This design was run with modified .lib files in place of the original ASAP7 PDK's. Gate delays, capacitances and power were changed (see the excerpt below), so these are not the results of the original ASAP7. The PDK's .lef, .gds and wire RC files are unchanged.

--- src/rtl/store_commit_buffer_if.sv ---
// Bundle of store-in, commit, memory-write and load-probe signals for store_commit_buffer.
// master = environment (RS/ROB/memory/load unit), slave = the buffer itself.
interface store_commit_buffer_if #(
  parameter int PTR_W = 3
);
  logic             flush;
  logic             st_ready;
  logic [5:0]       st_tag;
  logic [31:0]      st_data;
  logic [31:0]      st_addr;
  logic             full;
  logic             overflow;
  logic             commit_valid;
  logic [5:0]       commit_tag;
  // mem_we/mem_ack: a write transfers on any cycle where both are high; mem_addr and
  // mem_wdata hold their value from the rise of mem_we until that cycle.
  logic             mem_we;
  logic [31:0]      mem_addr;
  logic [31:0]      mem_wdata;
  logic             mem_ack;
  logic             ld_check;
  logic [31:0]      ld_addr;
  logic             ld_hit;
  logic [31:0]      ld_data;
  logic             ld_stall;
  logic [PTR_W:0]   count;
  logic             empty;
  logic             dbg_state;

  modport master (
    output flush, st_ready, st_tag, st_data, st_addr, commit_valid, commit_tag,
           mem_ack, ld_check, ld_addr,
    input  full, overflow, mem_we, mem_addr, mem_wdata, ld_hit, ld_data, ld_stall,
           count, empty, dbg_state
  );

  modport slave (
    input  flush, st_ready, st_tag, st_data, st_addr, commit_valid, commit_tag,
           mem_ack, ld_check, ld_addr,
    output full, overflow, mem_we, mem_addr, mem_wdata, ld_hit, ld_data, ld_stall,
           count, empty, dbg_state
  );
endinterface

--- src/rtl/store_commit_buffer.sv ---
// In-order store buffer: holds completed stores until ROB commit, drains them to memory,
// and checks loads against pending stores. Define STORE_FWD_EN to forward exact-address hits.
module store_commit_buffer #(
  parameter int DEPTH = 8,
  parameter int PTR_W = 3
) (
  input  logic                  clk,
  input  logic                  reset,
  store_commit_buffer_if.slave  bus
);
  typedef enum logic {S_IDLE, S_WRITE} drain_state_e;

  logic [DEPTH-1:0] valid_q, committed_q, valid_n, committed_n;
  logic [DEPTH-1:0] commit_hit, committed_d;
  logic [5:0]       tag_q  [DEPTH];
  logic [31:0]      addr_q [DEPTH];
  logic [31:0]      data_q [DEPTH];
  logic [PTR_W-1:0] head_q, tail_q, next_idx, load_idx, age_idx;
  logic [PTR_W:0]   count_q, count_n, n_comm;
  logic             overflow_q, full, push, pop, load_en;
  logic [31:0]      mem_addr_q, mem_wdata_q;
  drain_state_e     state_q, state_d;
  logic             ld_hit_c, ld_stall_c;
  logic [31:0]      ld_data_c;

  assign full     = (count_q == (PTR_W+1)'(DEPTH));
  assign push     = bus.st_ready && !full && !bus.flush;
  assign next_idx = head_q + PTR_W'(1);

  // Commits land before a same-cycle flush, so the committed set below already includes them.
  always_comb begin
    commit_hit = '0;
    n_comm     = '0;
    for (int i = 0; i < DEPTH; i++) begin
      commit_hit[i] = bus.commit_valid && valid_q[i] && !committed_q[i] &&
                      (tag_q[i] == bus.commit_tag);
    end
    committed_d = committed_q | commit_hit;
    for (int i = 0; i < DEPTH; i++) begin
      if (valid_q[i] && committed_d[i]) n_comm = n_comm + (PTR_W+1)'(1);
    end
  end

  always_comb begin
    state_d  = state_q;
    load_en  = 1'b0;
    load_idx = head_q;
    pop      = 1'b0;
    case (state_q)
      S_IDLE: begin
        if (valid_q[head_q] && committed_q[head_q]) begin
          load_en = 1'b1;
          state_d = S_WRITE;
        end
      end
      S_WRITE: begin
        if (bus.mem_ack) begin
          pop = 1'b1;
          if (valid_q[next_idx] && committed_q[next_idx]) begin
            load_en  = 1'b1;
            load_idx = next_idx;
          end else begin
            state_d = S_IDLE;
          end
        end
      end
      default: state_d = S_IDLE;
    endcase
  end

  always_comb begin
    valid_n     = valid_q;
    committed_n = committed_d;
    if (bus.flush) valid_n = valid_q & committed_d;
    if (pop) valid_n[head_q] = 1'b0;
    if (push) begin
      valid_n[tail_q]     = 1'b1;
      committed_n[tail_q] = 1'b0;
    end
    committed_n = committed_n & valid_n;
    if (bus.flush) count_n = n_comm - (PTR_W+1)'(pop);
    else           count_n = count_q + (PTR_W+1)'(push) - (PTR_W+1)'(pop);
  end

  always_ff @(posedge clk or negedge reset) begin
    if (!reset) begin
      valid_q     <= '0;
      committed_q <= '0;
      head_q      <= '0;
      tail_q      <= '0;
      count_q     <= '0;
      overflow_q  <= 1'b0;
    end else begin
      valid_q     <= valid_n;
      committed_q <= committed_n;
      count_q     <= count_n;
      if (bus.st_ready && full) overflow_q <= 1'b1;
      if (pop) head_q <= next_idx;
      // Flush rewinds tail to just past the committed prefix.
      if (bus.flush)  tail_q <= head_q + n_comm[PTR_W-1:0];
      else if (push)  tail_q <= tail_q + PTR_W'(1);
    end
  end

  always_ff @(posedge clk) begin
    if (push) begin
      tag_q[tail_q]  <= bus.st_tag;
      addr_q[tail_q] <= bus.st_addr;
      data_q[tail_q] <= bus.st_data;
    end
  end

  always_ff @(posedge clk or negedge reset) begin
    if (!reset) begin
      state_q     <= S_IDLE;
      mem_addr_q  <= '0;
      mem_wdata_q <= '0;
    end else begin
      state_q <= state_d;
      if (load_en) begin
        mem_addr_q  <= addr_q[load_idx];
        mem_wdata_q <= data_q[load_idx];
      end
    end
  end

  // Walk oldest to youngest so the youngest word match decides the result.
  always_comb begin
    ld_hit_c   = 1'b0;
    ld_stall_c = 1'b0;
    ld_data_c  = '0;
    age_idx    = head_q;
    if (bus.ld_check) begin
      for (int i = 0; i < DEPTH; i++) begin
        age_idx = head_q + PTR_W'(i);
        if (valid_q[age_idx] && (addr_q[age_idx][31:2] == bus.ld_addr[31:2])) begin
`ifdef STORE_FWD_EN
          if (addr_q[age_idx][1:0] == bus.ld_addr[1:0]) begin
            ld_hit_c   = 1'b1;
            ld_data_c  = data_q[age_idx];
            ld_stall_c = 1'b0;
          end else begin
            ld_hit_c   = 1'b0;
            ld_data_c  = '0;
            ld_stall_c = 1'b1;
          end
`else
          ld_stall_c = 1'b1;
`endif
        end
      end
    end
  end

  assign bus.full      = full;
  assign bus.empty     = (count_q == '0);
  assign bus.count     = count_q;
  assign bus.overflow  = overflow_q;
  assign bus.mem_we    = (state_q == S_WRITE);
  assign bus.mem_addr  = mem_addr_q;
  assign bus.mem_wdata = mem_wdata_q;
  assign bus.ld_hit    = ld_hit_c;
  assign bus.ld_data   = ld_data_c;
  assign bus.ld_stall  = ld_stall_c;
  assign bus.dbg_state = (state_q == S_WRITE);
endmodule

--- src/flat_wrapper.sv ---
// flat-port wrapper written by rule: the top's interface ports become plain ports
module store_commit_buffer_flat 
#(
  parameter int DEPTH = 8,
  parameter int PTR_W = 3
)
  (clk, reset, bus_flush, bus_st_ready, bus_st_tag, bus_st_data, bus_st_addr, bus_commit_valid, bus_commit_tag, bus_mem_ack, bus_ld_check, bus_ld_addr, bus_full, bus_overflow, bus_mem_we, bus_mem_addr, bus_mem_wdata, bus_ld_hit, bus_ld_data, bus_ld_stall, bus_count, bus_empty, bus_dbg_state);
  store_commit_buffer_if #(.PTR_W(PTR_W)) bus_i ();
  input  logic clk;
  input  logic reset;
  input wire logic [$bits(bus_i.flush)-1:0] bus_flush;
  input wire logic [$bits(bus_i.st_ready)-1:0] bus_st_ready;
  input wire logic [$bits(bus_i.st_tag)-1:0] bus_st_tag;
  input wire logic [$bits(bus_i.st_data)-1:0] bus_st_data;
  input wire logic [$bits(bus_i.st_addr)-1:0] bus_st_addr;
  input wire logic [$bits(bus_i.commit_valid)-1:0] bus_commit_valid;
  input wire logic [$bits(bus_i.commit_tag)-1:0] bus_commit_tag;
  input wire logic [$bits(bus_i.mem_ack)-1:0] bus_mem_ack;
  input wire logic [$bits(bus_i.ld_check)-1:0] bus_ld_check;
  input wire logic [$bits(bus_i.ld_addr)-1:0] bus_ld_addr;
  output wire logic [$bits(bus_i.full)-1:0] bus_full;
  output wire logic [$bits(bus_i.overflow)-1:0] bus_overflow;
  output wire logic [$bits(bus_i.mem_we)-1:0] bus_mem_we;
  output wire logic [$bits(bus_i.mem_addr)-1:0] bus_mem_addr;
  output wire logic [$bits(bus_i.mem_wdata)-1:0] bus_mem_wdata;
  output wire logic [$bits(bus_i.ld_hit)-1:0] bus_ld_hit;
  output wire logic [$bits(bus_i.ld_data)-1:0] bus_ld_data;
  output wire logic [$bits(bus_i.ld_stall)-1:0] bus_ld_stall;
  output wire logic [$bits(bus_i.count)-1:0] bus_count;
  output wire logic [$bits(bus_i.empty)-1:0] bus_empty;
  output wire logic [$bits(bus_i.dbg_state)-1:0] bus_dbg_state;
  assign bus_i.flush = bus_flush;
  assign bus_i.st_ready = bus_st_ready;
  assign bus_i.st_tag = bus_st_tag;
  assign bus_i.st_data = bus_st_data;
  assign bus_i.st_addr = bus_st_addr;
  assign bus_i.commit_valid = bus_commit_valid;
  assign bus_i.commit_tag = bus_commit_tag;
  assign bus_i.mem_ack = bus_mem_ack;
  assign bus_i.ld_check = bus_ld_check;
  assign bus_i.ld_addr = bus_ld_addr;
  assign bus_full = bus_i.full;
  assign bus_overflow = bus_i.overflow;
  assign bus_mem_we = bus_i.mem_we;
  assign bus_mem_addr = bus_i.mem_addr;
  assign bus_mem_wdata = bus_i.mem_wdata;
  assign bus_ld_hit = bus_i.ld_hit;
  assign bus_ld_data = bus_i.ld_data;
  assign bus_ld_stall = bus_i.ld_stall;
  assign bus_count = bus_i.count;
  assign bus_empty = bus_i.empty;
  assign bus_dbg_state = bus_i.dbg_state;
  store_commit_buffer #(.DEPTH(DEPTH), .PTR_W(PTR_W)) u_core (.clk(clk), .reset(reset), .bus(bus_i));
endmodule
--- config.mk ---
export PLATFORM = asap7
export DESIGN_NAME = store_commit_buffer_flat
export DESIGN_NICKNAME = d
export VERILOG_FILES = /design/src/rtl/store_commit_buffer_if.sv /design/src/rtl/store_commit_buffer.sv /design/src/flat_wrapper.sv
export SDC_FILE = /design/constraint.sdc
export NUM_CORES = 1
export LEC_CHECK = 0
export BUFFER_PORTS_ARGS = -buffer_cell BUFx2_ASAP7_75t_R
export CAP_MARGIN = 20
export CORE_MARGIN = 1
export CORE_UTILIZATION = 45
export CORNER = TC
export DETAILED_ROUTE_END_ITERATION = 8
export SYNTH_ARGS = -nofsm -noshare
export SYNTH_HDL_FRONTEND = slang
export SYNTH_SLANG_ARGS = --single-unit
export TC_NLDM_LIB_FILES = /design/modified/asap7sc7p5t_AO_RVT_TT_nldm_211120.lib /design/modified/asap7sc7p5t_INVBUF_RVT_TT_nldm_220122.lib /design/modified/asap7sc7p5t_OA_RVT_TT_nldm_211120.lib /design/modified/asap7sc7p5t_SIMPLE_RVT_TT_nldm_211120.lib /design/modified/asap7sc7p5t_SEQ_RVT_TT_nldm_220123.lib
--- constraint.sdc ---
# times in ps, capacitances in fF
create_clock -name clk -period 625 [get_ports clk]
set_clock_uncertainty 15 [all_clocks]
set_input_delay 93.75 -clock clk [delete_from_list [all_inputs] [get_ports clk]]
set_output_delay 93.75 -clock clk [all_outputs]
set_load 2 [all_outputs]
--- asap7_excerpts/config.mk ---
# From asap7/config.mk (excerpt)
# The design's config.mk overrides what is set with ?=.
export DONT_USE_CELLS          = *x1p*_ASAP7* *xp*_ASAP7*
export DONT_USE_CELLS          += SDF* ICG*
export PLACE_DENSITY ?= 0.60
export MIN_ROUTING_LAYER       ?= M2
export MIN_CLK_ROUTING_LAYER   ?= M4
export MAX_ROUTING_LAYER       ?= M7
--- asap7_excerpts/tech.lef ---
# From asap7/lef/asap7_tech_1x_201209.lef (excerpt)
LAYER M2
  TYPE ROUTING ;
  DIRECTION HORIZONTAL ;
  WIDTH 0.018 ;
  PITCH 0.045 0.036 ;
END M2
LAYER M3
  TYPE ROUTING ;
  DIRECTION VERTICAL ;
  PITCH 0.036 ;
  WIDTH 0.018 ;
END M3
LAYER M4
  TYPE ROUTING ;
  DIRECTION HORIZONTAL ;
  PITCH 0.048 ;
  WIDTH 0.024 ;
END M4
LAYER M5
  TYPE ROUTING ;
  DIRECTION VERTICAL ;
  PITCH 0.048 ;
  WIDTH 0.024 ;
END M5
LAYER M6
  TYPE ROUTING ;
  DIRECTION HORIZONTAL ;
  PITCH 0.064 ;
  WIDTH 0.032 ;
END M6
LAYER M7
  TYPE ROUTING ;
  DIRECTION VERTICAL ;
  PITCH 0.064 ;
  WIDTH 0.032 ;
  TYPE ROUTING ;
  DIRECTION VERTICAL ;
END M7
# From asap7/lef/asap7sc7p5t_28_R_1x_220121a.lef (excerpt)
SITE asap7sc7p5t
  CLASS CORE ;
  SIZE 0.054 BY 0.270 ;
END asap7sc7p5t
--- asap7_excerpts/setRC.tcl ---
# From asap7/setRC.tcl (excerpt)
# kohm/um and fF/um, for estimates until the routed wires are extracted.
set_layer_rc -layer M2 -resistance 4.62311E-02 -capacitance 1.84542E-01
set_layer_rc -layer M3 -resistance 3.63251E-02 -capacitance 1.53955E-01
set_layer_rc -layer M4 -resistance 2.03083E-02 -capacitance 1.89434E-01
set_layer_rc -layer M5 -resistance 1.93005E-02 -capacitance 1.71593E-01
set_layer_rc -layer M6 -resistance 1.18619E-02 -capacitance 1.76146E-01
set_layer_rc -layer M7 -resistance 1.25311E-02 -capacitance 1.47030E-01
set_wire_rc -signal -resistance 3.23151E-02 -capacitance 1.73323E-01
set_wire_rc -clock -resistance 5.13971E-02 -capacitance 1.44549E-01
--- asap7_excerpts/modified/cells.lib ---
/* modified .lib: these are not the original PDK's values */
/* Excerpt of the modified library that the flow read. Cells: for some kinds of gate, the type with
   the most instances after synthesis (run 1). It also covers part of the worst setup path after
   layout (run 1). Some of that path's arcs have their delay table, with only the index points near
   the path's slews and loads. Where several tables fit an arc's edges, the slowest sets its delay;
   tables that set no delay on this path are left out. Further tables are examples, with their first
   few index points only. Units and nominal conditions, the same in each file, are given once.
   Everything else is left out. */
/* /design/modified/asap7sc7p5t_AO_RVT_TT_nldm_211120.lib (modified) */
library (asap7sc7p5t_AO_RVT_TT_nldm_211120) {
  delay_model : table_lookup;
  capacitive_load_unit (1,ff);
  leakage_power_unit : "1pW";
  time_unit : "1ps";
  voltage_unit : "1V";
  nom_voltage : 0.7;
  lu_table_template (delay_template_7x7_x1) {
    variable_1 : input_net_transition;
    variable_2 : total_output_net_capacitance;
  }
  cell (AO21x1_ASAP7_75t_R) {
    area : 0.08748;
    leakage_power () {
      value : 173.506;
    }
    pin (Y) {
      direction : output;
      function : "(A1 * A2) + (B)";
      max_capacitance : 46.08;
    }
    pin (A1) {
      direction : input;
      capacitance : 0.461501;
      rise_capacitance : 0.461501;
      fall_capacitance : 0.454408;
    }
    pin (A2) {
      direction : input;
      capacitance : 0.473117;
      rise_capacitance : 0.473117;
      fall_capacitance : 0.472776;
    }
    pin (B) {
      direction : input;
      capacitance : 0.473712;
      rise_capacitance : 0.468543;
      fall_capacitance : 0.473712;
    }
  }
  cell (AO32x1_ASAP7_75t_R) {
    area : 0.11664;
    pin (Y) {
      direction : output;
      function : "(A1 * A2 * A3) + (B1 * B2)";
      max_capacitance : 46.08;
      timing () {
        related_pin : "A2";
        timing_sense : positive_unate;
        timing_type : combinational;
        when : "(A1 * A3 * B1 * !B2)";
        cell_rise (delay_template_7x7_x1) {
          index_1 ("20, 40");
          index_2 ("0.72, 1.44");
          values ( \
            "21.2035, 24.2461", \
            "24.568, 27.6717" \
          );
        }
      }
    }
    pin (A1) {
      direction : input;
      capacitance : 0.416991;
      rise_capacitance : 0.413764;
      fall_capacitance : 0.416991;
    }
    pin (A2) {
      direction : input;
      capacitance : 0.346004;
      rise_capacitance : 0.346004;
      fall_capacitance : 0.342941;
    }
    pin (A3) {
      direction : input;
      capacitance : 0.386221;
      rise_capacitance : 0.386221;
      fall_capacitance : 0.382672;
    }
    pin (B1) {
      direction : input;
      capacitance : 0.367732;
      rise_capacitance : 0.367732;
      fall_capacitance : 0.367721;
    }
    pin (B2) {
      direction : input;
      capacitance : 0.33294;
      rise_capacitance : 0.33294;
      fall_capacitance : 0.328243;
    }
  }
}
/* /design/modified/asap7sc7p5t_INVBUF_RVT_TT_nldm_220122.lib (modified) */
library (asap7sc7p5t_INVBUF_RVT_TT_nldm_211120) {
  lu_table_template (delay_template_7x7_x1) {
    variable_1 : input_net_transition;
    variable_2 : total_output_net_capacitance;
  }
  cell (BUFx2_ASAP7_75t_R) {
    area : 0.0729;
    leakage_power () {
      value : 182.811;
    }
    pin (Y) {
      direction : output;
      function : "A";
      max_capacitance : 92.16;
      timing () {
        related_pin : "A";
        timing_sense : positive_unate;
        timing_type : combinational;
        cell_rise (delay_template_7x7_x1) {
          index_1 ("10, 20");
          index_2 ("1.44, 2.88, 5.76");
          values ( \
            "12.3098, 14.4451, 18.4476", \
            "14.435, 16.5847, 20.4978" \
          );
        }
      }
    }
    pin (A) {
      direction : input;
      capacitance : 0.507565;
      rise_capacitance : 0.507565;
      fall_capacitance : 0.507518;
    }
  }
}
/* /design/modified/asap7sc7p5t_OA_RVT_TT_nldm_211120.lib (modified) */
library (asap7sc7p5t_OA_RVT_TT_nldm_211120) {
  lu_table_template (delay_template_7x7_x1) {
    variable_1 : input_net_transition;
    variable_2 : total_output_net_capacitance;
  }
  cell (OA211x2_ASAP7_75t_R) {
    area : 0.11664;
    pin (Y) {
      direction : output;
      function : "(A1 * B * C) + (A2 * B * C)";
      max_capacitance : 92.16;
      timing () {
        related_pin : "C";
        timing_sense : positive_unate;
        timing_type : combinational;
        when : "(A1 * A2 * B)";
        cell_fall (delay_template_7x7_x1) {
          index_1 ("40, 80, 160, 320");
          index_2 ("1.44, 2.88, 5.76");
          values ( \
            "34.8418, 37.6895, 42.2041", \
            "44.8639, 47.7579, 52.2806", \
            "60.5493, 63.7667, 68.7365", \
            "82.894, 86.7223, 92.2383" \
          );
        }
      }
    }
    pin (A1) {
      direction : input;
      capacitance : 0.380712;
      rise_capacitance : 0.376836;
      fall_capacitance : 0.380712;
    }
    pin (A2) {
      direction : input;
      capacitance : 0.403188;
      rise_capacitance : 0.402988;
      fall_capacitance : 0.403188;
    }
    pin (B) {
      direction : input;
      capacitance : 0.307173;
      rise_capacitance : 0.307173;
      fall_capacitance : 0.302288;
    }
    pin (C) {
      direction : input;
      capacitance : 0.315474;
      rise_capacitance : 0.315474;
      fall_capacitance : 0.308768;
    }
  }
}
/* /design/modified/asap7sc7p5t_SIMPLE_RVT_TT_nldm_211120.lib (modified) */
library (asap7sc7p5t_SIMPLE_RVT_TT_nldm_211120) {
  lu_table_template (delay_template_7x7_x1) {
    variable_1 : input_net_transition;
    variable_2 : total_output_net_capacitance;
  }
  cell (NAND2x1_ASAP7_75t_R) {
    area : 0.08748;
    leakage_power () {
      value : 187.945;
    }
    pin (Y) {
      direction : output;
      function : "(!A) + (!B)";
      max_capacitance : 46.08;
      timing () {
        related_pin : "A";
        timing_sense : negative_unate;
        timing_type : combinational;
        cell_rise (delay_template_7x7_x1) {
          index_1 ("5, 10, 20");
          index_2 ("0.72, 1.44");
          values ( \
            "10.2733, 13.2079", \
            "11.9716, 15.0025", \
            "15.5932, 18.567" \
          );
        }
      }
    }
    pin (A) {
      direction : input;
      capacitance : 0.772343;
      rise_capacitance : 0.772343;
      fall_capacitance : 0.744097;
    }
    pin (B) {
      direction : input;
      capacitance : 0.772458;
      rise_capacitance : 0.771298;
      fall_capacitance : 0.772458;
    }
  }
}
/* /design/modified/asap7sc7p5t_SEQ_RVT_TT_nldm_220123.lib (modified) */
library (asap7sc7p5t_SEQ_RVT_TT_nldm_220123) {
  lu_table_template (delay_template_7x7) {
    variable_1 : input_net_transition;
    variable_2 : total_output_net_capacitance;
  }
  power_lut_template (passive_power_template_7x1) {
    variable_1 : input_transition_time;
  }
  cell (DFFHQNx1_ASAP7_75t_R) {
    area : 0.2916;
    leakage_power () {
      value : 374.471;
    }
    pin (QN) {
      direction : output;
      function : "IQN";
      max_capacitance : 46.08;
      timing () {
        related_pin : "CLK";
        timing_sense : non_unate;
        timing_type : rising_edge;
        cell_rise (delay_template_7x7) {
          index_1 ("5, 10, 20");
          index_2 ("0.72, 1.44, 2.88");
          values ( \
            "31.8822, 35.1958, 40.5925", \
            "33.0557, 36.373, 41.7709", \
            "35.2713, 38.5896, 43.9869" \
          );
        }
      }
    }
    pin (CLK) {
      direction : input;
      capacitance : 0.460494;
      rise_capacitance : 0.460233;
      fall_capacitance : 0.460494;
      internal_power () {
        when : "(!D * !QN)";
        fall_power (passive_power_template_7x1) {
          index_1 ("5, 10, 20");
          values ( \
            "0.395948, 0.393579, 0.389509" \
          );
        }
      }
    }
    pin (D) {
      direction : input;
      capacitance : 0.542057;
      rise_capacitance : 0.542057;
      fall_capacitance : 0.539035;
    }
    ff (IQN,IQNN) {
      clocked_on : "CLK";
      next_state : "!D";
    }
  }
}
Results with the modified .lib:
==> After elaboration in Yosys (flattened, before gate mapping) <==
Memories as Yosys holds them, arrays and structs flattened. A register that Yosys moved wholly into a read port is not among the register bits.
Index checks and enable logic that the tools add are counted.
{ "op_classes": {"n_addsub": 19, "magnitude_cmp": 11, "eq_ne": 17, "n_mux": 61, "bitwise_logic": 9, "n_reduce_logical": 61} }
{ "ops": {"columns": ["op", "n"], "rows": [
  ["$eq A30 B30 Y1", 8],
  ["$eq A6 B6 Y1", 8],
  ["$logic_and A1 B1 Y1", 47],
  ["$lt A3 B4 Y1 const B", 9],
  ["$and A8 B8 Y8", 4],
  ["$mux W4", 8],
  ["$mux W8", 4],
  ["$bmux W1 S3", 10],
  ["$mux W1", 30],
  ["$add A4 B1 Y4 const B", 6],
  ["$not A8 Y8", 2],
  ["$or A8 B8 Y8", 2],
  ["$mux W3", 5],
  ["$add A3 B3 Y3 const B", 4],
  ["$logic_not A1 Y1", 12],
  ["$sub A4 B1 Y4", 2],
  ["$add A3 B1 Y3 const B", 2],
  ["$add A3 B2 Y3 const B", 2],
  ["$demux W1 S3", 2],
  ["$ge A3 B1 Y1 const B", 2],
  ["$add A4 B1 Y4", 1],
  ["$eq A4 B4 Y1 const B", 1],
  ["$logic_not A4 Y1", 1],
  ["$pmux W1 S2", 2],
  ["other kinds (4)", 4]
]} }
{ "totals": {"regBits": 28, "mem_bits_rw": 560, "inputBits": 115, "out_inout_bits": 107, "word_cells": 188, "mem_count": 3} }
{ "mem_list": {"columns": ["name", "words", "word_bits", "rd", "rd_clocked_by_memory_dff", "wr", "line_no", "text"], "rows": [
  ["u_core.addr_q", 8, 32, 9, 1, 1, "store_commit_buffer.sv:16", "logic [31:0] addr_q [DEPTH];"],
  ["u_core.data_q", 8, 32, 1, 1, 1, "store_commit_buffer.sv:17", "logic [31:0] data_q [DEPTH];"],
  ["u_core.tag_q", 8, 6, 8, 0, 1, "store_commit_buffer.sv:15", "logic [5:0] tag_q [DEPTH];"]
]} }

==> Longest topological paths before layout <==
Gate-level depths: netlist (run 1).
{ "depth": {"word_depth": 22, "ltp_mapped": 21, "depth_no_buf": 18} }

==> Worst setup path before layout (run 1) <==
OpenSTA, ideal clock, no wires.
{ "synth_path": {"kind": "input-to-reg", "start": "input bus_commit_tag[5]", "end": "register u_core.tail_q[2]", "setup_time_ps": 5.4, "arrival_time_ps": 561.5, "t_required_ps": 604.6, "path_slack_ps": 43.1, "stages": 20, "path_buffers": 2, "cell_sequence": "BUFx3 -> AO222x2 -> OR4x1 -> OA21x2 -> OR2x2 -> XNOR2x1 -> XNOR2x2 -> OR3x1 -> AO21x1 -> FAx1 -> INVx1 -> OA211x2 -> OA211x2 -> OR3x1 -> BUFx2 -> FAx1 -> XNOR2x2 -> XNOR2x2 -> XNOR2x2 -> AO21x1"} }
{ "synth_between": {"elab_chain_len": 21, "elab_cells_between_ends": 42, "cone_classes": "add/sub (8); eq/ne (8); mux (9); bitwise (1); reduce/logical (16)"} }
{ "synth_rtl": {"columns": ["element", "line_no", "text"], "rows": [
  ["start, declared", "flat_wrapper.sv:17", "input wire logic [$bits(bus_i.commit_tag)-1:0] bus_commit_tag;"],
  ["$eq A6 B6 Y1", "store_commit_buffer.sv:36", "(tag_q[i] == bus.commit_tag);"],
  ["$logic_and A1 B1 Y1", "store_commit_buffer.sv:35", "commit_hit[i] = bus.commit_valid && valid_q[i] && !committed_q[i] &&"],
  ["$or A8 B8 Y8 (*)", "store_commit_buffer.sv:38", "committed_d = committed_q | commit_hit;"],
  ["$logic_and A1 B1 Y1", "store_commit_buffer.sv:40", "if (valid_q[i] && committed_d[i]) n_comm = n_comm + (PTR_W+1)'(1);"],
  ["$mux W1", "store_commit_buffer.sv:40", null],
  ["$add A1 B1 Y2", "store_commit_buffer.sv:40", null],
  ["$mux W4", "store_commit_buffer.sv:40", null],
  ["$add A4 B1 Y4", "store_commit_buffer.sv:40", null],
  ["[... 5 more ...]", null, null],
  ["$add A4 B1 Y4", "store_commit_buffer.sv:40", null],
  ["$mux W4", "store_commit_buffer.sv:40", null],
  ["$add A4 B1 Y4", "store_commit_buffer.sv:40", null],
  ["$mux W4", "store_commit_buffer.sv:40", null],
  ["$add A4 B1 Y4", "store_commit_buffer.sv:40", null],
  ["$mux W4 (*)", "store_commit_buffer.sv:40", null],
  ["$add A3 B3 Y3 (*)", "store_commit_buffer.sv:100", "if (bus.flush) tail_q <= head_q + n_comm[PTR_W-1:0];"],
  ["$mux W3 (*)", "store_commit_buffer.sv:100", null],
  ["end signal, assigned", "store_commit_buffer.sv:100", null],
  ["end signal, assigned", "store_commit_buffer.sv:101", "else if (push) tail_q <= tail_q + PTR_W'(1);"],
  ["end, declared", "store_commit_buffer.sv:18", "logic [PTR_W-1:0] head_q, tail_q, next_idx, load_idx, age_idx;"]
]} }
Every way passes the cells marked *; elsewhere a longest branch is shown, timed or not.
A chain may end at the register's enable or synchronous reset.

==> Worst setup path in the final report (run 1) <==
{ "layout_path": {"start": "register u_core.head_q[1]", "end": "output bus_ld_stall"} }
{ "layout_between": {"elab_chain_len": 12, "elab_cells_between_ends": 49, "cone_classes": "add/sub (7); eq/ne (8); mux (25); reduce/logical (8); memory (1)"} }
{ "layout_rtl": {"columns": ["element", "line_no", "text"], "rows": [
  ["start, declared", "store_commit_buffer.sv:18", null],
  ["start signal, assigned", "store_commit_buffer.sv:98", "if (pop) head_q <= next_idx;"],
  ["$add A3 B1 Y3 (tied with other cells)", "store_commit_buffer.sv:135", "age_idx = head_q + PTR_W'(i);"],
  ["$mem_v2 Z8 W32 (tied with other cells)", null, null],
  ["$eq A30 B30 Y1 (tied with other cells)", "store_commit_buffer.sv:136", "if (valid_q[age_idx] && (addr_q[age_idx][31:2] == bus.ld_addr[31:2])) begin"],
  ["$logic_and A1 B1 Y1 / $mux W1 (equally long branches)", "store_commit_buffer.sv:136", null],
  ["$mux W1 (6 in series)", "store_commit_buffer.sv:136", null],
  ["$mux W1 (*)", "store_commit_buffer.sv:136", null],
  ["$mux W1 (*)", "store_commit_buffer.sv:133", "if (bus.ld_check) begin"],
  ["end, declared", "flat_wrapper.sv:28", "output wire logic [$bits(bus_i.ld_stall)-1:0] bus_ld_stall;"]
]} }
Every way passes the cells marked *; elsewhere a longest branch is shown, timed or not. The select of a mux whose other input is x is not followed.

==> The excerpt's cells in the synthesized netlist (run 1) <==
{ "synth_cells_by_type": {"columns": ["cell", "n", "total_area_um2"], "rows": [
  ["AO21x1", 894, 78.207],
  ["NAND2x1", 581, 50.826],
  ["DFFHQNx1", 560, 163.296],
  ["BUFx2", 459, 33.461],
  ["OA211x2", 387, 45.140],
  ["AO32x1", 72, 8.398],
  ["other types (48)", 2430, 262.994],
  ["total", 5383, 642.322]
]} }

==> Slew, load and delay along the final worst setup path (run 1) <==
With extracted wires. A load is pins plus wire; the timer also models wire resistance, so a delay can differ from the table's value at that load.
{ "layout_launch": {"kind": "reg-to-output", "launch_clock_arrival_ps": 65.9} }
{ "layout_arcs": {"columns": ["cell", "pins", "edges", "input_wire_delay_ps", "input_transition_ps", "fanout", "load_fF", "arc_delay_ps", "out_arrival_ps"], "rows": [
  ["DFFASRHQNx1", "CLK to QN", "rise to fall", 0.0, 10.2, 1, 1.18, 39.3, 105.2],
  ["BUFx6f", "A to Y", "fall to fall", 0.1, 17.1, 11, 9.87, 14.7, 119.9],
  ["BUFx3", "A to Y", "fall to fall", 3.8, 16.6, 1, 1.18, 13.2, 136.9],
  ["BUFx6f", "A to Y", "fall to fall", 0.1, 4.9, 72, 40.52, 12.4, 149.4],
  ["OA211x2", "C to Y", "fall to fall", 46.3, 146.9, 1, 0.65, 56.2, 252.0],
  ["[... 4 more ...]", null, null, null, null, null, null, null, null],
  ["AND5x1", "A to Y", "rise to rise", 0.0, 11.9, 1, 1.52, 38.4, 383.7],
  ["AND5x1", "A to Y", "rise to rise", 0.3, 22.6, 1, 1.67, 41.5, 425.5],
  ["AO32x1", "A2 to Y", "rise to rise", 0.5, 23.9, 1, 0.88, 22.5, 448.5],
  ["OA31x2", "A2 to Y", "rise to rise", 0.1, 12.1, 1, 2.28, 21.0, 469.6],
  ["BUFx2", "A to Y", "rise to rise", 0.7, 12.5, 1, 2.20, 13.9, 484.1]
]} }
{ "layout_capture": {"arrival_time_ps": 484.3, "t_required_ps": 516.2, "path_slack_ps": 31.9} }

Results with the modified .lib:
==> impl_metrics.prom, run 1 <==
# TYPE chip_impl_metric gauge
chip_impl_metric{name="syn_area_per_cell",unit="µm²"} 0.1193
chip_impl_metric{name="critical_path.max_stage_delay",unit="ps"} 56
chip_impl_metric{name="gr-total-overflow",unit=""} 0
chip_impl_metric{name="die_area",unit="mm²"} 0.001582
chip_impl_metric{name="period_share",unit="%"} 94.89
chip_impl_metric{name="fp.coreArea",unit="mm²"} 0.001417
chip_impl_metric{name="max-vdd-ir-drop",unit="mV"} 5.504
chip_impl_metric{name="cts.reportedPaths.clkPinSlew",unit="ps"} 13
chip_impl_metric{name="routed-via-count",unit=""} 51134
chip_impl_metric{name="yosysWarnings",unit=""} 1
chip_impl_metric{name="clock_sinks",unit=""} 652
chip_impl_metric{name="cp_bufs_invs",unit=""} 4
chip_impl_metric{name="syn-instance-count",unit=""} 5383
chip_impl_metric{name="leakage",unit="nW"} 885.0
chip_impl_metric{name="layout_nets",unit=""} 5468
chip_impl_info{name="final_common_cell",value="AO21x1_ASAP7_75t_R"} 1
chip_impl_metric{name="totalWireLength",unit="mm"} 19.69
chip_impl_metric{name="rows",unit=""} 139
chip_impl_info{name="cp_slowest_cell",value="OA211x2_ASAP7_75t_R"} 1
chip_impl_info{name="rsz0062_at_grt",value="no"} 1
chip_impl_metric{name="grt_pass1_wl",unit="mm"} 27.40
chip_impl_metric{name="max-cap-violations",unit=""} 0
chip_impl_metric{name="r2r_cells",unit=""} 16
chip_impl_metric{name="clkLatencyLatePin",unit="ps"} 67
chip_impl_metric{name="synth_cell_type_count",unit=""} 54
chip_impl_metric{name="wl_m2",unit="mm"} 7.316
chip_impl_metric{name="final_layout_size_suffix_gt1_share",unit="%"} 30.24
chip_impl_metric{name="routed_antenna_nets",unit=""} 0
chip_impl_metric{name="place_congestion",unit=""} 0.7080
chip_impl_info{name="cts_root_buf",value="BUFx8_ASAP7_75t_R"} 1
chip_impl_metric{name="power.density_cell_area",unit="mW/mm²"} 14060
chip_impl_info{name="path_delay_family",value="compound AO/OA/AOI/OAI gates"} 1
chip_impl_metric{name="final_layout_setup_total_negative_slack",unit="ps"} 0
chip_impl_metric{name="routed_via_density",unit=""} 8.925
chip_impl_metric{name="holdBufCountCts",unit=""} 0
chip_impl_metric{name="crit_cells",unit=""} 13
chip_impl_metric{name="cts-htree-levels",unit=""} 2
chip_impl_metric{name="synth.yosys.seq_area_share",unit="%"} 30.85
chip_impl_metric{name="worst-endpoint-required",unit="ps"} 516
chip_impl_metric{name="diodes",unit=""} 0
chip_impl_metric{name="crit_fanout",unit=""} 72
chip_impl_info{name="hp-class",value="in2async"} 1
chip_impl_metric{name="portBuffers",unit=""} 186
chip_impl_info{name="outcome",value="complete, no violations"} 1
chip_impl_metric{name="totalPowerFinal",unit="W"} 0.009329
chip_impl_metric{name="grt_use_total",unit="%"} 14.28
chip_impl_metric{name="timing.critical_path.arrival",unit="ps"} 484
chip_impl_metric{name="post_detailed_route_wirelength_per_cell",unit="µm"} 3.437
chip_impl_metric{name="max-clock-path-buffers",unit=""} 3
chip_impl_info{name="path_class",value="reg2out"} 1
chip_impl_metric{name="areaGrowthSynthToFinish",unit="%"} 3.289
chip_impl_metric{name="die_height",unit="µm"} 39.78
chip_impl_metric{name="synth_area",unit="µm²"} 642.3
chip_impl_metric{name="start_util",unit="%"} 45.34
chip_impl_info{name="path_cells",value="BUFx6f, BUFx3, BUFx6f, OA211x2, AO21x1, OA21x2, XNOR2x2, AND4x1, AND5x1, AND5x1, AO32x1, OA31x2, BUFx2"} 1
chip_impl_info{name="mostFrequentLayoutCells",value="AO21x1_ASAP7_75t_R, NAND2x1_ASAP7_75t_R, DFFHQNx1_ASAP7_75t_R"} 1
chip_impl_metric{name="inserted_clock_buffers",unit=""} 40
chip_impl_metric{name="wl_m3",unit="mm"} 9.375
chip_impl_metric{name="cts.repair.resized",unit=""} 0
chip_impl_info{name="worst_setup_path_end_kind",value="output pin"} 1
chip_impl_metric{name="grt_start_max_net_pins",unit=""} 107
chip_impl_metric{name="tightestPinTransition",unit="ps"} 252.1
chip_impl_metric{name="async_reset_ff_share",unit="%"} 14.11
chip_impl_metric{name="io_pins",unit=""} 222
chip_impl_metric{name="finalCriticalPeriod",unit="ps"} 593.1
chip_impl_metric{name="final-max-slew-violation-count",unit=""} 0
chip_impl_metric{name="ys_seq_elements",unit=""} 652
chip_impl_info{name="commonest_register_cell_after_synthesis",value="DFFHQNx1_ASAP7_75t_R"} 1
chip_impl_info{name="tritoncts",value="done"} 1
chip_impl_metric{name="setup-violations-final",unit=""} 0
chip_impl_metric{name="drt_first_iter_violations",unit=""} 1541
chip_impl_metric{name="maxClockFrequency",unit="MHz"} 1686
chip_impl_metric{name="grt_pass1_vias",unit=""} 42460
chip_impl_info{name="worstSetupStartpointType",value="flop"} 1
chip_impl_metric{name="firstDrtPassIters",unit=""} 6
chip_impl_metric{name="detailed_place_hpwl",unit="mm"} 13.43
chip_impl_metric{name="remaining_drc_errors",unit=""} 0
chip_impl_metric{name="hold_viol",unit=""} 0
chip_impl_metric{name="slew-limit-headroom",unit="%"} 21.21
chip_impl_metric{name="route.m4.wl",unit="mm"} 2.390
chip_impl_metric{name="die_x",unit="µm"} 39.78
==> stage by stage <==
stage	utilization (%)	instances	worst slack (ps)	area, µm²	hold WS (ps)
3_3_place_gp	45.53	5649	43.14	645.0	23.77
6_report	46.83	5729	31.95	663.4	22.52
5_1_grt	46.83	5729	27.35	663.4	18.49
2_1_floorplan	-	5506	43.06	647.7	21.52
4_1_cts	46.79	5723	18.64	662.9	15.77
3_5_place_dp	45.53	5649	42.28	645.0	23.98
==> path summary, 6_finish.rpt <==
kind,start,to,slack (ps)
setup / recovery,u_core.head_q[1],bus_ld_stall,32
hold / removal,reset,u_core.bus.mem_wdata[29],23
setup reg to reg,u_core.valid_q[3],u_core.tail_q[2],112
hold reg to reg,u_core.bus.dbg_state,u_core.bus.dbg_state,24
max in group asynchronous,reset,u_core.bus.mem_addr[16],484
min in group clk,u_core.bus.dbg_state,u_core.bus.dbg_state,24
==> timing repair <==
item	in CTS	in global routing
hold endpoints to repair	0	0
setup buffers	0	6
setup endpoints to repair	0	1
==> flip-flops by register name, indices dropped and copies added, names as in the netlist <==
name and flops:
u_core.bus.mem_addr 32, u_core.bus.overflow 1, u_core.committed_q 8, u_core.tail_q 3, u_core.bus.mem_wdata 32, u_core.tag_q 48
u_core.head_q 3, u_core.addr_q 256, u_core.bus.dbg_state 1, u_core.bus.count 4, u_core.data_q 256, u_core.valid_q 8
==> report_power, final <==
| group | total [W] | internal, W | switching, W |
|---|---|---|---|
| registers | 0.00208 | 0.00163 | 0.000454 |
| clock network | 0.000871 | 0.000387 | 0.000484 |
| logic | 0.00638 | 0.00289 | 0.00349 |
| total | 0.00933 | 0.00490 | 0.00443 |
==> cell type report <==
type | count | area (µm²)
Clock inverter | 18 | 3.878
Tap cell | 348 | 10.15
Clock buffer | 56 | 13.95
Fill cell | 7739 | 753.2
Timing Repair Buffer | 307 | 26.59
Tie cell | 125 | 5.468
Multi-Input combinational cell | 3862 | 389.4
Sequential cell | 652 | 198.2
Inverter | 361 | 15.85
==> cell usage after synthesis, types with 21 or more instances <==
library cell | count | share of area (%)
NOR2x1_ASAP7_75t_R | 384 | 5.2
DFFASRHQNx1_ASAP7_75t_R | 92 | 5.4
AO32x1_ASAP7_75t_R | 72 | 1.3
AND2x2_ASAP7_75t_R | 202 | 2.8
OA211x2_ASAP7_75t_R | 387 | 7.0
AOI211x1_ASAP7_75t_R | 21 | 0.57
OR2x2_ASAP7_75t_R | 26 | 0.35
AO21x1_ASAP7_75t_R | 894 | 12
AO33x2_ASAP7_75t_R | 65 | 1.5
AOI21x1_ASAP7_75t_R | 61 | 1.1
AND3x1_ASAP7_75t_R | 115 | 1.6
OA21x2_ASAP7_75t_R | 331 | 5.3
BUFx3_ASAP7_75t_R | 23 | 0.31
AND4x1_ASAP7_75t_R | 45 | 0.72
NAND2x1_ASAP7_75t_R | 581 | 7.9
BUFx2_ASAP7_75t_R | 459 | 5.2
INVx1_ASAP7_75t_R | 360 | 2.5
DFFHQNx1_ASAP7_75t_R | 560 | 25
OR3x1_ASAP7_75t_R | 249 | 3.4
XNOR2x2_ASAP7_75t_R | 177 | 4.4
OAI21x1_ASAP7_75t_R | 81 | 1.5
==> cells by family after synthesis <==
group | count (synthesis) | share of synthesized area [%]
xor+xnor | 201 | 5.051
other cells | 2 | 0.01362
buf+inv | 867 | 8.512
fa+ha+maj | 5 | 0.1475
compound gates | 2005 | 32.54
flops | 652 | 30.85
simple gates | 1651 | 22.89
==> layer usage <==
layer	share of wire [%]	up-vias	GRT usage, %
M5	3.1	2	2.767
M3	48	3633	28.85
M4	12	396	4.156
M7	0	-	0
M6	0.0051	0	0
M1	-	18518	-
M2	37	28585	33.89
Note: power is estimated with default switching activity, not from simulation.
==> inputs of run 2 (changes only) <==
--- a/config.mk
+++ b/config.mk
@@ -5,6 +5,7 @@
 export SDC_FILE = /design/constraint.sdc
 export NUM_CORES = 1
 export LEC_CHECK = 0
+export ABC_AREA = 1
 export BUFFER_PORTS_ARGS = -buffer_cell BUFx2_ASAP7_75t_R
 export CAP_MARGIN = 20
 export CORE_MARGIN = 1
Results with the modified .lib:
==> impl_metrics.prom, run 2 <==
# TYPE chip_impl_metric gauge
chip_impl_metric{name="worst_hold_slack",unit="ps"} 20.92
chip_impl_metric{name="crit_fanout",unit=""} 93
chip_impl_info{name="largest_registers",value="u_core.addr_q: 256 flops, u_core.data_q: 256 flops, u_core.tag_q: 48 flops"} 1
chip_impl_metric{name="holdBufCountCts",unit=""} 0
chip_impl_info{name="hp-class",value="reg2reg"} 1
chip_impl_metric{name="routed_via_density",unit=""} 7.982
chip_impl_info{name="final_common_cell",value="AO21x1_ASAP7_75t_R"} 1
chip_impl_metric{name="die_area",unit="mm²"} 0.001588
chip_impl_metric{name="gr-total-overflow",unit=""} 0
chip_impl_metric{name="async_reset_ff_share",unit="%"} 14.11
chip_impl_metric{name="synth_area",unit="µm²"} 644.5
chip_impl_metric{name="start_util",unit="%"} 45.43
chip_impl_info{name="crit-reg2reg-capture",value="u_core.bus.mem_wdata[22]"} 1
chip_impl_metric{name="max-cap-violations",unit=""} 0
chip_impl_info{name="worstSetupStartpointType",value="flop"} 1
chip_impl_metric{name="die_height",unit="µm"} 39.84
chip_impl_info{name="cts_root_buf",value="BUFx8_ASAP7_75t_R"} 1
chip_impl_metric{name="die_x",unit="µm"} 39.84
chip_impl_metric{name="final_layout_size_suffix_gt1_share",unit="%"} 13.69
chip_impl_metric{name="grt_start_max_net_pins",unit=""} 117
chip_impl_info{name="timing.hold.worst_endpoint",value="u_core.bus.mem_addr[18]"} 1
chip_impl_metric{name="route.m4.wl",unit="mm"} 1.932
chip_impl_metric{name="postCtsSetupBuffers",unit=""} 0
chip_impl_metric{name="routed-via-count",unit=""} 48472
chip_impl_metric{name="detailed_place_hpwl",unit="mm"} 12.58
chip_impl_metric{name="final_layout_setup_total_negative_slack",unit="ps"} 0
chip_impl_info{name="yosys.cell_count.top_type",value="AO21x1_ASAP7_75t_R"} 1
chip_impl_metric{name="clkLatencyLatePin",unit="ps"} 65
chip_impl_metric{name="syn-instance-count",unit=""} 5713
chip_impl_metric{name="yosysWarnings",unit=""} 1
chip_impl_info{name="worst_setup_path_end_kind",value="output pin"} 1
chip_impl_metric{name="worst_hold_path.num_cells",unit=""} 1
chip_impl_info{name="yosys-top-cells-count",value="AO21x1_ASAP7_75t_R, NOR2x1_ASAP7_75t_R, DFFHQNx1_ASAP7_75t_R"} 1
chip_impl_metric{name="tightestPinTransition",unit="ps"} 305.9
chip_impl_metric{name="ys_seq_elements",unit=""} 652
chip_impl_metric{name="post_detailed_route_wirelength_per_cell",unit="µm"} 2.920
chip_impl_metric{name="synth.yosys.seq_area_share",unit="%"} 30.75
chip_impl_metric{name="clock_sinks",unit=""} 652
chip_impl_metric{name="final-max-slew-violation-count",unit=""} 0
chip_impl_info{name="outcome",value="complete, no violations"} 1
chip_impl_info{name="synth_area_leader",value="DFFHQNx1_ASAP7_75t_R"} 1
chip_impl_metric{name="r2r_cells",unit=""} 14
chip_impl_metric{name="slew-limit-headroom",unit="%"} 4.392
chip_impl_info{name="tritoncts",value="done"} 1
chip_impl_metric{name="worst-endpoint-required",unit="ps"} 516
chip_impl_metric{name="layout_nets",unit=""} 5813
chip_impl_info{name="synth.area.top_cells",value="DFFHQNx1_ASAP7_75t_R, AO21x1_ASAP7_75t_R, NOR2x1_ASAP7_75t_R, DFFASRHQNx1_ASAP7_75t_R, BUFx2_ASAP7_75t_R"} 1
chip_impl_metric{name="grt_pass1_vias",unit=""} 41531
chip_impl_metric{name="fin_ws",unit="ps"} 3.775
chip_impl_metric{name="inserted_clock_buffers",unit=""} 39
chip_impl_metric{name="fp.coreArea",unit="mm²"} 0.001419
chip_impl_metric{name="setup-violations-final",unit=""} 0
chip_impl_metric{name="regToRegSetupSlack",unit="ps"} 57
chip_impl_metric{name="cts.reportedPaths.clkPinSlew",unit="ps"} 12
chip_impl_metric{name="max-clock-path-buffers",unit=""} 3
chip_impl_metric{name="routed_antenna_nets",unit=""} 0
chip_impl_info{name="rsz0062_at_grt",value="no"} 1
chip_impl_info{name="critical_path.reg2reg.startpoint",value="u_core.head_q[0]"} 1
chip_impl_metric{name="io_pins",unit=""} 222
chip_impl_info{name="mostFrequentLayoutCells",value="AO21x1_ASAP7_75t_R, NOR2x1_ASAP7_75t_R, DFFHQNx1_ASAP7_75t_R"} 1
chip_impl_metric{name="synth_cell_type_count",unit=""} 42
chip_impl_metric{name="diodes",unit=""} 0
chip_impl_metric{name="totalWireLength",unit="mm"} 17.73
chip_impl_metric{name="timing.critical_path.arrival",unit="ps"} 512
chip_impl_metric{name="period_share",unit="%"} 99.40
chip_impl_metric{name="grt_use_total",unit="%"} 13.02
chip_impl_metric{name="portBuffers",unit=""} 186
chip_impl_metric{name="syn_area_per_cell",unit="µm²"} 0.1128
chip_impl_metric{name="grt_pass1_wl",unit="mm"} 25.48
chip_impl_metric{name="fillCellCount",unit=""} 7894
chip_impl_info{name="commonest_register_cell_after_synthesis",value="DFFHQNx1_ASAP7_75t_R"} 1
chip_impl_metric{name="cts-htree-levels",unit=""} 2
chip_impl_metric{name="place_congestion",unit=""} 0.6740
chip_impl_metric{name="remaining_drc_errors",unit=""} 0
chip_impl_metric{name="areaGrowthSynthToFinish",unit="%"} 3.477
chip_impl_metric{name="synth_top_area_share",unit="%"} 25.34
chip_impl_metric{name="firstDrtPassIters",unit=""} 4
chip_impl_metric{name="wl_m3",unit="mm"} 8.306
chip_impl_metric{name="rows",unit=""} 139
chip_impl_metric{name="finalCriticalPeriod",unit="ps"} 621.2
chip_impl_metric{name="cts.repair.resized",unit=""} 0
chip_impl_info{name="path_class",value="reg2out"} 1
chip_impl_info{name="holdCritStartpoint",value="u_core.bus.mem_addr[18]"} 1
chip_impl_metric{name="drt_first_iter_violations",unit=""} 1148
chip_impl_metric{name="dpl_worst_slack",unit="ps"} 101.1
chip_impl_metric{name="wl_m2",unit="mm"} 7.022
chip_impl_metric{name="maxClockFrequency",unit="MHz"} 1610
chip_impl_metric{name="hold_viol",unit=""} 0
run 2: changes by cell type after synthesis, sizes merged, moves of 86 or more:
cell / previous run / this run
NOR2: 385 / 1283
AND2: 203 / 113
OAI22: 12 / 124
OA211: 387 / 13
OA21: 331 / 129
AO21: 905 / 1693
XOR2: 10 / 96
NAND2: 582 / 207
OR3: 249 / 22
INV: 361 / 485
XNOR2: 191 / 27
run 2: how the worst max path moves through the flow:
stage,to,cells after the start,from,slack (ps)
6_report,bus_ld_stall,16,u_core.head_q[0],4
4_1_cts,bus_ld_stall,16,u_core.head_q[0],34
5_1_grt,bus_ld_stall,17,u_core.head_q[1],0.5
3_5_place_dp,u_core.bus.mem_addr[6],16,u_core.head_q[0],101
3_3_place_gp,u_core.bus.mem_addr[6],16,u_core.head_q[0],104
2_1_floorplan,u_core.tail_q[2],25,bus_commit_tag[5],186
run 2: layout make-up:
cell class | instances | area, µm² | share of cell area [%]
Multi-Input combinational cell | 4100 | 389.8 | 58.45
Sequential cell | 652 | 198.2 | 29.72
Timing Repair Buffer | 291 | 25.31 | 3.795
Inverter | 485 | 21.53 | 3.229
Clock buffer | 52 | 14.03 | 2.103
Tap cell | 348 | 10.15 | 1.522
Tie cell | 125 | 5.468 | 0.8199
Clock inverter | 20 | 2.435 | 0.3651
run 2: kinds of logic after synthesis:
| kind of cell | count (synthesis) | share of synthesized area (%) |
|---|---|---|
| flip-flops | 652 | 30.75 |
| AND/OR/NAND/NOR | 1756 | 24.06 |
| AO/OA/AOI/OAI | 2217 | 33.23 |
| adder cells (fa/ha/maj) | 4 | 0.1267 |
| buffers and inverters | 959 | 8.757 |
| other | 2 | 0.01357 |
| XOR/XNOR | 123 | 3.063 |
run 2: per-layer routing:
metal | part of all wire [%] | global-route usage [%] | vias up
M7 | 0 | 0 | -
M6 | 0 | 0 | 0
M5 | 2.7 | 2.260 | 0
M4 | 11 | 3.911 | 294
M3 | 47 | 25.75 | 2633
M2 | 40 | 31.65 | 26870
M1 | - | - | 18675
run 2: critical path, stage by stage (launching register included):
cell and delay (ps):
DFFASRHQNx1_ASAP7_75t_R 81, NAND2x2_ASAP7_75t_R 47, NAND2x2_ASAP7_75t_R 18, BUFx6f_ASAP7_75t_R 23, AND2x2_ASAP7_75t_R 55, AO21x1_ASAP7_75t_R 21
NOR2x1_ASAP7_75t_R 6, AO21x1_ASAP7_75t_R 19, AO22x1_ASAP7_75t_R 22, NOR2x1_ASAP7_75t_R 7, NAND2x1_ASAP7_75t_R 16, NOR2x1_ASAP7_75t_R 10
NAND2x1_ASAP7_75t_R 17, OAI22x1_ASAP7_75t_R 14, NOR2x1_ASAP7_75t_R 11, AOI21x1_ASAP7_75t_R 8, BUFx2_ASAP7_75t_R 14
run 2: stage by stage:
stage / cell area [µm²] / instances / util, %
finish: 666.9 / 6073 / 47.01
global route: 666.9 / 6073 / 47.01
CTS: 666.9 / 6073 / 47.01
detailed placement: 650.4 / 6001 / 45.85
global placement: 650.4 / 6001 / 45.85
floorplan: 649.9 / 5836 / -
Power of run 2 is not shown: default switching activity piles up to over one toggle a cycle in this logic, so the estimate is an artifact.
==> inputs of run 3 (changes only) <==
--- a/config.mk
+++ b/config.mk
@@ -12,6 +12,7 @@
 export CORE_UTILIZATION = 45
 export CORNER = TC
 export DETAILED_ROUTE_END_ITERATION = 8
+export RECOVER_POWER = 25
 export SYNTH_ARGS = -nofsm -noshare
 export SYNTH_HDL_FRONTEND = slang
 export SYNTH_SLANG_ARGS = --single-unit
Results with the modified .lib:
==> impl_metrics.prom, run 3 (synthesis gave the netlist of run 2 again) <==
# TYPE chip_impl_metric gauge
chip_impl_metric{name="final-max-slew-violation-count",unit=""} 93
chip_impl_metric{name="holdBufCountCts",unit=""} 0
chip_impl_metric{name="totalWireLength",unit="mm"} 17.73
chip_impl_metric{name="remaining_drc_errors",unit=""} 0
chip_impl_metric{name="period_share",unit="%"} 99.40
chip_impl_metric{name="diodes",unit=""} 0
chip_impl_metric{name="die_height",unit="µm"} 39.84
chip_impl_metric{name="place_congestion",unit=""} 0.6740
chip_impl_metric{name="firstDrtPassIters",unit=""} 4
chip_impl_metric{name="die_x",unit="µm"} 39.84
chip_impl_metric{name="die_area",unit="mm²"} 0.001588
chip_impl_info{name="tritoncts",value="done"} 1
chip_impl_metric{name="start_util",unit="%"} 45.43
chip_impl_metric{name="slew-limit-headroom",unit="%"} -40.62
chip_impl_metric{name="clock_sinks",unit=""} 652
chip_impl_metric{name="finalCriticalPeriod",unit="ps"} 621.2
chip_impl_metric{name="hold_viol",unit=""} 0
chip_impl_metric{name="wl_m2",unit="mm"} 7.019
chip_impl_metric{name="rows",unit=""} 139
chip_impl_metric{name="grt_use_total",unit="%"} 13.02
chip_impl_info{name="outcome",value="complete, but fails checks"} 1
chip_impl_metric{name="tightestPinTransition",unit="ps"} 450.0
chip_impl_metric{name="worst-endpoint-required",unit="ps"} 516
chip_impl_info{name="timing.hold.worst_endpoint",value="u_core.bus.mem_addr[18]"} 1
chip_impl_info{name="holdCritStartpoint",value="u_core.bus.mem_addr[18]"} 1
chip_impl_info{name="largest_registers",value="u_core.addr_q: 256 flops, u_core.data_q: 256 flops, u_core.tag_q: 48 flops"} 1
chip_impl_metric{name="final_layout_size_suffix_gt1_share",unit="%"} 13.69
chip_impl_metric{name="routed_antenna_nets",unit=""} 0
chip_impl_metric{name="setup-violations-final",unit=""} 0
chip_impl_info{name="failed_checks",value="capacitance limit, slew limit"} 1
chip_impl_metric{name="crit_fanout",unit=""} 93
chip_impl_metric{name="cp_bufs_invs",unit=""} 2
chip_impl_metric{name="cts-htree-levels",unit=""} 2
chip_impl_info{name="crit-reg2reg-capture",value="u_core.bus.mem_wdata[22]"} 1
chip_impl_metric{name="inserted_clock_buffers",unit=""} 39
chip_impl_metric{name="final_design_area_no_fill",unit="µm²"} 666.6
chip_impl_info{name="worstSetupStartpointType",value="flop"} 1
chip_impl_metric{name="fp.coreArea",unit="mm²"} 0.001419
chip_impl_metric{name="timing.critical_path.arrival",unit="ps"} 512
chip_impl_info{name="path_cells",value="NAND2x2, NAND2x2, BUFx6f, AND2x2, AO21x1, NOR2x1, AO21x1, AO22x1, NOR2x1, NAND2x1, NOR2x1, NAND2x1, OAI22x1, NOR2x1, AOI21x1, BUFx2"} 1
chip_impl_info{name="hp-class",value="reg2reg"} 1
chip_impl_metric{name="place.detailed.instances",unit=""} 6001
chip_impl_info{name="cp_slowest_cell",value="DFFASRHQNx1_ASAP7_75t_R"} 1
chip_impl_metric{name="portBuffers",unit=""} 186
chip_impl_metric{name="wl_m3",unit="mm"} 8.306
chip_impl_metric{name="cts.reportedPaths.clkPinSlew",unit="ps"} 11
chip_impl_metric{name="routed-via-count",unit=""} 48473
chip_impl_info{name="path_class",value="reg2out"} 1
chip_impl_metric{name="post_detailed_route_wirelength_per_cell",unit="µm"} 2.920
chip_impl_metric{name="cts.repair.resized",unit=""} 0
chip_impl_info{name="worst_setup_path_end_kind",value="output pin"} 1
chip_impl_metric{name="gr-total-overflow",unit=""} 0
chip_impl_metric{name="detailed_place_hpwl",unit="mm"} 12.58
chip_impl_metric{name="final_cell_count_no_fill",unit=""} 6073
chip_impl_metric{name="maxClockFrequency",unit="MHz"} 1610
chip_impl_info{name="path_delay_family",value="simple AND/OR/NAND/NOR gates"} 1
chip_impl_metric{name="layout_nets",unit=""} 5813
chip_impl_metric{name="post_dp_cell_area",unit="µm²"} 650.4
chip_impl_metric{name="grt_pass1_vias",unit=""} 41531
chip_impl_metric{name="max-cap-violations",unit=""} 1
chip_impl_info{name="path_common_cell",value="NOR2x1_ASAP7_75t_R"} 1
chip_impl_metric{name="r2r_cells",unit=""} 14
chip_impl_metric{name="max-clock-path-buffers",unit=""} 3
chip_impl_info{name="rsz0062_at_grt",value="no"} 1
chip_impl_metric{name="regToRegSetupSlack",unit="ps"} 56
chip_impl_metric{name="routed_via_density",unit=""} 7.982
chip_impl_metric{name="drt_first_iter_violations",unit=""} 1143
chip_impl_metric{name="postCtsSetupBuffers",unit=""} 0
chip_impl_metric{name="io_pins",unit=""} 222
chip_impl_metric{name="grt_start_max_net_pins",unit=""} 117
chip_impl_metric{name="critical_path.max_stage_delay",unit="ps"} 81
chip_impl_info{name="mostFrequentLayoutCells",value="AO21x1_ASAP7_75t_R, NOR2x1_ASAP7_75t_R, DFFHQNx1_ASAP7_75t_R"} 1
chip_impl_metric{name="worst_hold_path.num_cells",unit=""} 1
chip_impl_metric{name="route.m4.wl",unit="mm"} 1.936
chip_impl_metric{name="clkLatencyLatePin",unit="ps"} 65
chip_impl_metric{name="areaGrowthSynthToFinish",unit="%"} 3.436
chip_impl_info{name="cts_root_buf",value="BUFx8_ASAP7_75t_R"} 1
chip_impl_metric{name="grt_pass1_wl",unit="mm"} 25.48
chip_impl_metric{name="final_layout_setup_total_negative_slack",unit="ps"} 0
chip_impl_info{name="critical_path.reg2reg.startpoint",value="u_core.head_q[0]"} 1
chip_impl_info{name="final_common_cell",value="AO21x1_ASAP7_75t_R"} 1
-- run 3: per-layer routing --
metal	vias to the layer above	GRT usage, %	share of wire, %
M7	-	0	0
M6	0	0	0
M5	0	2.260	2.7
M4	294	3.911	11
M3	2635	25.75	47
M2	26869	31.65	40
M1	18675	-	-
-- run 3: per-stage QoR --
step / util [%] / hold WS, ps / worst slack [ps]
2_1_floorplan: - / 20.23 / 185.9
6_report: 46.99 / 20.95 / 3.781
4_1_cts: 47.01 / 20.53 / 34.08
3_3_place_gp: 45.85 / 21.44 / 104.3
5_1_grt: 46.99 / 22.33 / 0.4707
3_5_place_dp: 45.85 / 21.15 / 101.1
-- run 3: how the worst max path moves through the flow --
stage | startpoint | end | slack [ps] | cells past startpoint
after floorplan | bus_commit_tag[5] | u_core.tail_q[2] | 186 | 25
after global placement | u_core.head_q[0] | u_core.bus.mem_addr[6] | 104 | 16
after detailed placement | u_core.head_q[0] | u_core.bus.mem_addr[6] | 101 | 16
after CTS | u_core.head_q[0] | bus_ld_stall | 34 | 16
after global routing | u_core.head_q[1] | bus_ld_stall | 0.5 | 17
final | u_core.head_q[0] | bus_ld_stall | 4 | 16
-- run 3: worst register-to-register path, delay by kind of cell, from the launching register on --
family / cells / stage delay, ps
compound gates: 5 / 110
flops: 1 / 84
simple gates: 5 / 242
buf+inv: 4 / 99
-- run 3: layout make-up --
cell class              instances  area [µm²]
fillers                      7896       752.0
multi-input cells            4100       389.8
flip-flops and latches        652       198.2
repair buffers                291       25.05
inverters                     485       21.53
clock buffers                  52       14.03
well taps                     348       10.15
tie cells                     125       5.468
clock inverters                20       2.435
Power of run 3 is left out for the same reason.
